--- src/rtl/esn_rdout_unloader.sv ---
// esn_rdout_unloader
//
// Host-side consumer of the ESN readout results. On a rising edge of
// data_valid it snapshots the estimate and the eight learned weights. It then
// streams them toward the host bridge as one packet of 32-bit words on a
// valid/ready source interface.
//
// Word order (default build, 9 words):
//   index 0     : est
//   index 1 + k : weight k = W_out[32*k+31 : 32*k], k = 0..7
//
// Optional feature, macro ESN_UNLOAD_SEQHDR_EN:
//   Each packet is prefixed with the header {8'hA5, 8'd9, seq[15:0]}.
//   est and the weights move to indices 1..9, so a packet is 10 words.
//   seq counts captures, wraps at 0xFFFF and is cleared by reset.
//
// Ports:
//   clk        in   system clock
//   rst_N      in   asynchronous active-low reset
//   en         in   capture enable; a packet already in flight still completes
//   est        in   [31:0]  readout estimate
//   W_out      in   [255:0] learned weights
//   data_valid in   readout data-valid level
//   src_data   out  [31:0]  stream word
//   src_valid  out  src_data is valid
//   src_ready  in   downstream accepts the word
//   src_sop    out  first word of the packet
//   src_eop    out  last word of the packet
//   busy       out  a packet is held or in flight
//   drop_cnt   out  [15:0] saturating count of rising edges that were lost

module esn_rdout_unloader (
  input  logic         clk,
  input  logic         rst_N,
  input  logic         en,
  input  logic [31:0]  est,
  input  logic [255:0] W_out,
  input  logic         data_valid,
  output logic [31:0]  src_data,
  output logic         src_valid,
  input  logic         src_ready,
  output logic         src_sop,
  output logic         src_eop,
  output logic         busy,
  output logic [15:0]  drop_cnt
);

`ifdef ESN_UNLOAD_SEQHDR_EN
  localparam int HDR_WORDS = 1;
`else
  localparam int HDR_WORDS = 0;
`endif

  // Index of the final word of a packet.
  localparam logic [3:0] LAST_IDX = 4'(8 + HDR_WORDS);

  typedef enum logic {
    IDLE,
    SEND
  } state_t;

  state_t      state_q;
  logic [3:0]  idx_q;
  logic [31:0] snap_q [0:8];
  logic        dv_q;

`ifdef ESN_UNLOAD_SEQHDR_EN
  logic [15:0] seq_q;
`endif

  logic        rise;
  logic        last_acc;
  logic        can_take;
  logic        capture;
  logic        drop;
  logic [3:0]  nxt_idx;
  logic [31:0] nxt_word;
  logic [31:0] first_word;

  // Capture/drop decisions and selection of the next word to present.
  // A new packet may start either from IDLE or in the very cycle the final
  // word of the current packet is accepted, which is what lets back-to-back
  // packets run without an idle bubble. Word 0 is taken straight from the
  // inputs at capture time. Every later word comes from the snapshot, so the
  // inputs are free to change once a packet has started.
  always_comb begin
    rise     = data_valid & ~dv_q;
    last_acc = src_valid & src_ready & (idx_q == LAST_IDX);
    can_take = (state_q == IDLE) | last_acc;
    capture  = rise & en & can_take;
    drop     = rise & en & ~can_take;
    nxt_idx  = idx_q + 4'd1;

    nxt_word = '0;
    for (int i = 0; i < 9; i++) begin
      if (nxt_idx == 4'(i + HDR_WORDS)) begin
        nxt_word = snap_q[i];
      end
    end

`ifdef ESN_UNLOAD_SEQHDR_EN
    first_word = {8'hA5, 8'd9, seq_q};
`else
    first_word = est;
`endif
  end

  // Main sequencer. All stream outputs are registered, so src_ready only
  // steers state and never reaches an output combinationally. The async
  // reset drops src_valid at once and aborts any packet in flight without
  // issuing an end-of-packet.
  always_ff @(posedge clk or negedge rst_N) begin
    if (!rst_N) begin
      state_q   <= IDLE;
      idx_q     <= '0;
      dv_q      <= 1'b0;
      drop_cnt  <= '0;
      src_data  <= '0;
      src_valid <= 1'b0;
      src_sop   <= 1'b0;
      src_eop   <= 1'b0;
      for (int i = 0; i < 9; i++) begin
        snap_q[i] <= '0;
      end
`ifdef ESN_UNLOAD_SEQHDR_EN
      seq_q     <= '0;
`endif
    end else begin
      dv_q <= data_valid;

      if (drop && (drop_cnt != 16'hFFFF)) begin
        drop_cnt <= drop_cnt + 16'd1;
      end

      if (capture) begin
        snap_q[0] <= est;
        for (int k = 0; k < 8; k++) begin
          snap_q[k + 1] <= W_out[32*k +: 32];
        end
        state_q   <= SEND;
        idx_q     <= '0;
        src_valid <= 1'b1;
        src_data  <= first_word;
        src_sop   <= 1'b1;
        src_eop   <= 1'b0;
`ifdef ESN_UNLOAD_SEQHDR_EN
        seq_q     <= seq_q + 16'd1;
`endif
      end else if ((state_q == SEND) && src_ready) begin
        if (idx_q == LAST_IDX) begin
          state_q   <= IDLE;
          idx_q     <= '0;
          src_valid <= 1'b0;
          src_data  <= '0;
          src_sop   <= 1'b0;
          src_eop   <= 1'b0;
        end else begin
          idx_q    <= nxt_idx;
          src_data <= nxt_word;
          src_sop  <= 1'b0;
          src_eop  <= (nxt_idx == LAST_IDX);
        end
      end
    end
  end

  assign busy = (state_q == SEND);

endmodule

--- config.mk ---
export PLATFORM = ihp-sg13g2
export DESIGN_NAME = esn_rdout_unloader
export DESIGN_NICKNAME = d
export VERILOG_FILES = /design/src/rtl/esn_rdout_unloader.sv
export SDC_FILE = /design/constraint.sdc
export NUM_CORES = 1
export LEC_CHECK = 0
export BUFFER_PORTS_ARGS = -buffer_cell sg13g2_buf_2
export CAP_MARGIN = 40
export CORE_ASPECT_RATIO = 1.5
export CORE_MARGIN = 22
export CORE_UTILIZATION = 45
export CTS_BUF_LIST = sg13g2_buf_4 sg13g2_buf_8
export DETAILED_ROUTE_END_ITERATION = 10
export PLACE_DENSITY = 0.75
export SLEW_MARGIN = 20
export SYNTH_ARGS = -nofsm -noshare
export SYNTH_HDL_FRONTEND = slang
export SYNTH_SLANG_ARGS = --single-unit
export TNS_END_PERCENT = 5
--- constraint.sdc ---
create_clock -name clk -period 3 [get_ports clk]
set_clock_uncertainty 0.2 [all_clocks]
set_input_delay 0.6 -clock clk [delete_from_list [all_inputs] [get_ports clk]]
set_output_delay 0.6 -clock clk [all_outputs]
set_load 0.02 [all_outputs]
# --- Word level (Yosys, flattened, before mapping) ---
# Cells that the tools add are included.
totals:
  word_cells: 67
  ff_bits: 344
  out_inout_bits: 52
  inputBits: 293
op_classes:
  eq_ne: 10
  reduce_logical: 6
  addsub: 2
  bitwise: 10
  n_mux: 23
op_table:
  columns: ["operator", "count"]
  rows:
  - ["32-bit two-way mux", 12]
  - ["16-bit by 1-bit adder with 16-bit output, second input constant", 1]
  - ["4-bit by 3-bit equality test with 1-bit output, second input constant", 4]
  - ["16-bit != test, second input constant", 1]
  - ["4-bit two-way mux", 3]
  - ["4-bit by 2-bit equality test with 1-bit output, second input constant", 2]
  - ["4-bit equality test, second input constant", 2]
  - ["1-bit two-way mux", 8]
  - ["1-bit bitwise AND", 6]
  - ["4-bit by 1-bit adder with 4-bit output, second input constant", 1]
  - ["4-bit by 1-bit equality test with 1-bit output, second input constant", 1]
  - ["4-bit zero test", 1]
  - ["2-bit nonzero test", 2]
  - ["1-bit NOT", 3]
  - ["1-bit logical AND", 2]
  - ["2-bit AND reduction", 1]
  - ["1-bit OR", 1]

# --- Logic depth before layout (Yosys ltp) ---
depth:
  word_depth: 14
  mapped_depth: 9
  ltp_nobuf: 5

# --- Least setup slack after synthesis ---
# OpenSTA, ideal clock, no wires.
synth_timing:
  path_kind: "input -> register"
  from: "in data_valid"
  to: "reg drop_cnt[14]"
  arrival_time_ps: 1364
  stages: 6
  n_path_buf: 1
  setup_slack_ps: 1314
  cell_sequence: "nand3b_1 -> buf_2 -> or2_1 -> nor3_2 -> and4_1 -> mux2_1"
synth_between:
  elab_chain_len: 4
synth_rtl:
  columns: ["element", "line", "text"]
  rows:
  - ["from (decl)", "38", "input logic data_valid,"]
  - ["1-bit bitwise AND", "87", "rise = data_valid & ~dv_q;"]
  - ["1-bit bitwise AND (2 in a row)", "91", "drop = rise & en & ~can_take;"]
  - ["1-bit logical AND", "131", "if (drop && (drop_cnt != 16'hFFFF)) begin"]
  - ["to (signal assigned)", "132", "drop_cnt <= drop_cnt + 16'd1;"]
  - ["to (decl)", "45", "output logic [15:0] drop_cnt"]
# No other way between the ends.
# A chain may end at the register's enable or synchronous reset.

# --- Worst setup path after layout ---
layout_timing:
  from: "reg idx_q[1]"
  to: "reg src_data[8]"
layout_between:
  elab_chain_len: 14
  word_cells_on_any_way: 27
layout_rtl:
  columns: ["element", "line", "text"]
  rows:
  - ["from (decl)", "63", "logic [3:0] idx_q;"]
  - ["from (signal assigned)", "158", "idx_q <= nxt_idx;"]
  - ["4-bit by 1-bit adder with 4-bit output", "92", "nxt_idx = idx_q + 4'd1;"]
  - ["4-bit zero test", "96", "if (nxt_idx == 4'(i + HDR_WORDS)) begin"]
  - ["32-bit two-way mux (9 in a row)", "96", null]
  - ["32-bit two-way mux", "150", "if (idx_q == LAST_IDX) begin"]
  - ["32-bit two-way mux", "149", "end else if ((state_q == SEND) && src_ready) begin"]
  - ["32-bit two-way mux", "135", "if (capture) begin"]
  - ["to (signal assigned)", "143", "src_data <= first_word;"]
  - ["to (signal assigned)", "159", "src_data <= nxt_word;"]
  - ["to (decl)", "39", "output logic [31:0] src_data,"]
# Several ways; a longest one is shown, not always the timed one. The select of a mux whose other input is x is not followed.

==> metrics.txt <==
post-route ant nets=0; Post-Synthesis Cells=1162; peak supply drop=0.0101 V; row count=just over 80; pre-CTS WS=around 0.74 ns; drt pass-1 iters=4; HPWL after detailed placement=53.7 mm; CTS tree=done; main combinational cell family by area after synthesis=multiplexers; via count=~11000; number of antenna violations at the first check in global routing=0; Worst Setup Path Type=register to register; clock sink count=~340; Max-Cap Viols=0; Comb power frac=24.3%; CTS Buf Count=52; # DRC=0; sequential area share after synthesis=between 50 and 60%; Peak Freq=469 MHz; Routed Wire Length=65.3 mm; Flop pwr share=approximately three fifths; mux contribution to synthesized area=24.1%; worst setup path end=src_data[8]$_DFFE_PN0P_; Crit path depth=7; RSZ-0062 raised after global routing=no; Die Height=356 µm; Sw Ratio=22.3%; R2R cell count=7; Fill cells=between 3000 and 4000; #FFs+latches synth=344; Netlist Area Pre-Place=29100 µm²; worst setup margin=a little under 0.9 ns; Ys Warns=1; Placer Congestion=0.583; crit path max-delay cell type=buf_1; crit path DAT=2.13 ns; P_int=0.0119 W; hold path start=src_data[5]$_DFFE_PN0P_; max-fanout violation count=0; Cell Chain, Critical Path=buf_1, buf_1, buf_1, mux4_1, nand2_1, and3_1, o21ai_1; R2R Path Start=idx_q[1]$_DFFE_PN0P_; synthesis-to-layout area growth=14.7%; vias in the first global route=between 10000 and 15000; CTS H-tree lvls=3; max incr delay on CP=~0.35 ns; Clk pin slew, worst setup/hold paths=around 0.040 ns; XOR/XNOR Fraction of Synth Area=less than 1%; share of cells above drive strength 1=25.7%; Worst-Skew Late Latency=between 0.3 and 0.4 ns; WL per Instance=39.6 µm; Clock power frac=between 10% and 20%; All-Layer GR Usage=9.48%; Least-Margin Pin Slew=around 0.52 ns; Hold WS=roughly 0.084 ns; Worst R2R End=src_data[8]$_DFFE_PN0P_; Slew HR=approximately four fifths; placed cell count=1592; Buf/Inv on CP=3; outcome=finished, final reports clean; initial core utilization=45.3%; P per Cell Area=about 460 nW/µm²; syn nets=1455; Crit. Startpoint=idx_q[1]$_DFFE_PN0P_; Post-Syn Area per Cell=25.1 µm²; Root Driver=buf_8; Total Neg Setup Slack=0 ns; Final #Nets=1939; Synth cell types=32; Die Wd=252 µm; largest net degree at the start of global routing=9; Top delay family on crit path=buffers and inverters; final setup violation count=0; Lkg Pwr=roughly 2200 nW; Initial DRC Count=491; first-pass GRT wire length=between 90 and 100 mm; core area=64300 µm²; startpoint types=register; fin cells=1649; Min-Delay Path Class=register to register; vias per cell=6.45; I/O pin cnt=345; Hold Buf Count CTS=0; Simple-Gate Fraction of Synth Area=a little over 6%; Tmin final=roughly 2.1 ns; Most Frequent Cell on Critical Path=buf_1; Final Power=about 0.015 W; Tapcells=0; final hold vios=0; clk buf depth=3; switching power=0.00342 W; CP Max Fanout=8; final period utilization=around 70%; IO buf count=roughly 340; R2R Setup Slk=0.87 ns; gr ovfl total=0; die area=89500 µm²; Diodes inserted=0; Worst Path Required=between 2 and 3 ns; max-slew violation count=0; number of setup buffers added after CTS=0; # resized after CTS=0; post-synthesis compound-gate area fraction=under 10%; CP endpoint kind=register
==> state kept, by name (all words and copies together) (netlist names) <==
name / count
busy: 1
drop_cnt: 16
dv_q: 1
idx_q: 4
snap_q: 288
src_data: 32
src_eop: 1
src_sop: 1
==> cell type report <==
class                           count  area, µm²  share of cell area (%)
Sequential cell                   344      16900                    50.4
Multi-Input combinational cell    702      10600                    31.8
Timing Repair Buffer              526       4500                    13.5
Clock buffer                       57       1340                    4.02
Inverter                           20        109                   0.326
==> worst min path at each step <==
stage	to	slack, ns	cells after the start
CTS	src_data[5]$_DFFE_PN0P_	0.09	2
global placement	src_data[5]$_DFFE_PN0P_	0.08	2
finish	src_data[5]$_DFFE_PN0P_	0.08	2
detailed placement	src_data[5]$_DFFE_PN0P_	0.08	2
global route	src_data[18]$_DFFE_PN0P_	0.10	2
floorplan	snap_q[115]$_DFFE_PN0P_	0.1	1
==> synthesized netlist by cell type <==
library cell | count | area (µm²)
dfrbpq_1 | 344 | 16900
mux2_1 | 326 | 5910
a21oi_1 | 48 | 435
a221oi_1 | 42 | 610
nand2_1 | 38 | 276
buf_8 | 33 | 778
nand3b_1 | 33 | 419
buf_2 | 32 | 290
o21ai_1 | 31 | 281
mux4_1 | 29 | 1100
a22oi_1 | 26 | 282
inv_1 | 20 | 109
nor2_1 | 18 | 131
nor2b_1 | 17 | 154
and3_1 | 16 | 203
nand2b_1 | 16 | 145
nand3_1 | 15 | 136
buf_4 | 14 | 203
buf_1 | 13 | 94.3
and2_1 | 9 | 81.6
nand4_1 | 9 | 98.0
a21o_1 | 7 | 88.9
nor3_1 | 5 | 45.4
xnor2_1 | 5 | 72.6
buf_16 | 4 | 181
nor2_2 | 4 | 43.5
or2_1 | 3 | 27.2
a21oi_2 | 1 | 14.5
and4_1 | 1 | 14.5
nor2b_2 | 1 | 12.7
nor3_2 | 1 | 16.3
xor2_1 | 1 | 14.5
==> logic make-up (layout without fill, tap and decap cells) <==
| family | after synthesis | in the layout |
|---|---|---|
| buffers and inverters | 116 | 603 |
| AO/OA/AOI/OAI | 155 | 155 |
| flip-flops | 344 | 344 |
| XOR/XNOR | 6 | 6 |
| AND/OR/NAND/NOR | 186 | 186 |
| multiplexers | 355 | 355 |
==> worst register-to-register path, stage by stage (launching register included) <==
cell and delay [ns]:
dfrbpq_1 0.31, buf_1 0.35, buf_1 0.25, buf_1 0.29
mux4_1 0.35, nand2_1 0.09, and3_1 0.13, o21ai_1 0.06
==> metrics by stage <==
| step | instance area, µm² | util (%) |
|---|---|---|
| 2_1_floorplan | 29100 | - |
| 3_3_place_gp | 32100 | 49.9 |
| 3_5_place_dp | 32100 | 49.9 |
| 4_1_cts | 33400 | 52.0 |
| 5_1_grt | 33400 | 52.0 |
| 6_report | 33400 | 52.0 |
==> power groups by stage <==
stage | registers [W] | logic [W] | clock network, W
final | 0.00907 | 0.00371 | 0.00252
after detailed placement | 0.00914 | 0.00375 | 0
after global placement | 0.00909 | 0.00368 | 0
after floorplan | 0.00897 | 0.00270 | 0
after global routing | 0.00919 | 0.00405 | 0.00269
after CTS | 0.00908 | 0.00377 | 0.00253
==> placed cells by master, fill, tap and decap left out, types with 18 or more instances in the layout <==
master	synthesis	layout
o21ai_1	31	31
a21oi_1	48	48
a221oi_1	42	42
dfrbpq_1	344	344
nand2_1	38	38
inv_1	20	20
buf_8	33	59
a22oi_1	26	26
buf_2	32	358
nand3b_1	33	33
buf_1	13	166
mux4_1	29	29
nor2_1	18	18
mux2_1	326	326
==> routing by layer <==
metal,vias up,GRT usage [%],wire (µm)
Metal1,5538,-,-
Metal2,4985,21.3,31600
Metal3,111,16.8,32800
Metal4,0,0.0820,885
Metal5,-,0,0
Note: power is estimated with default switching activity, not from simulation.
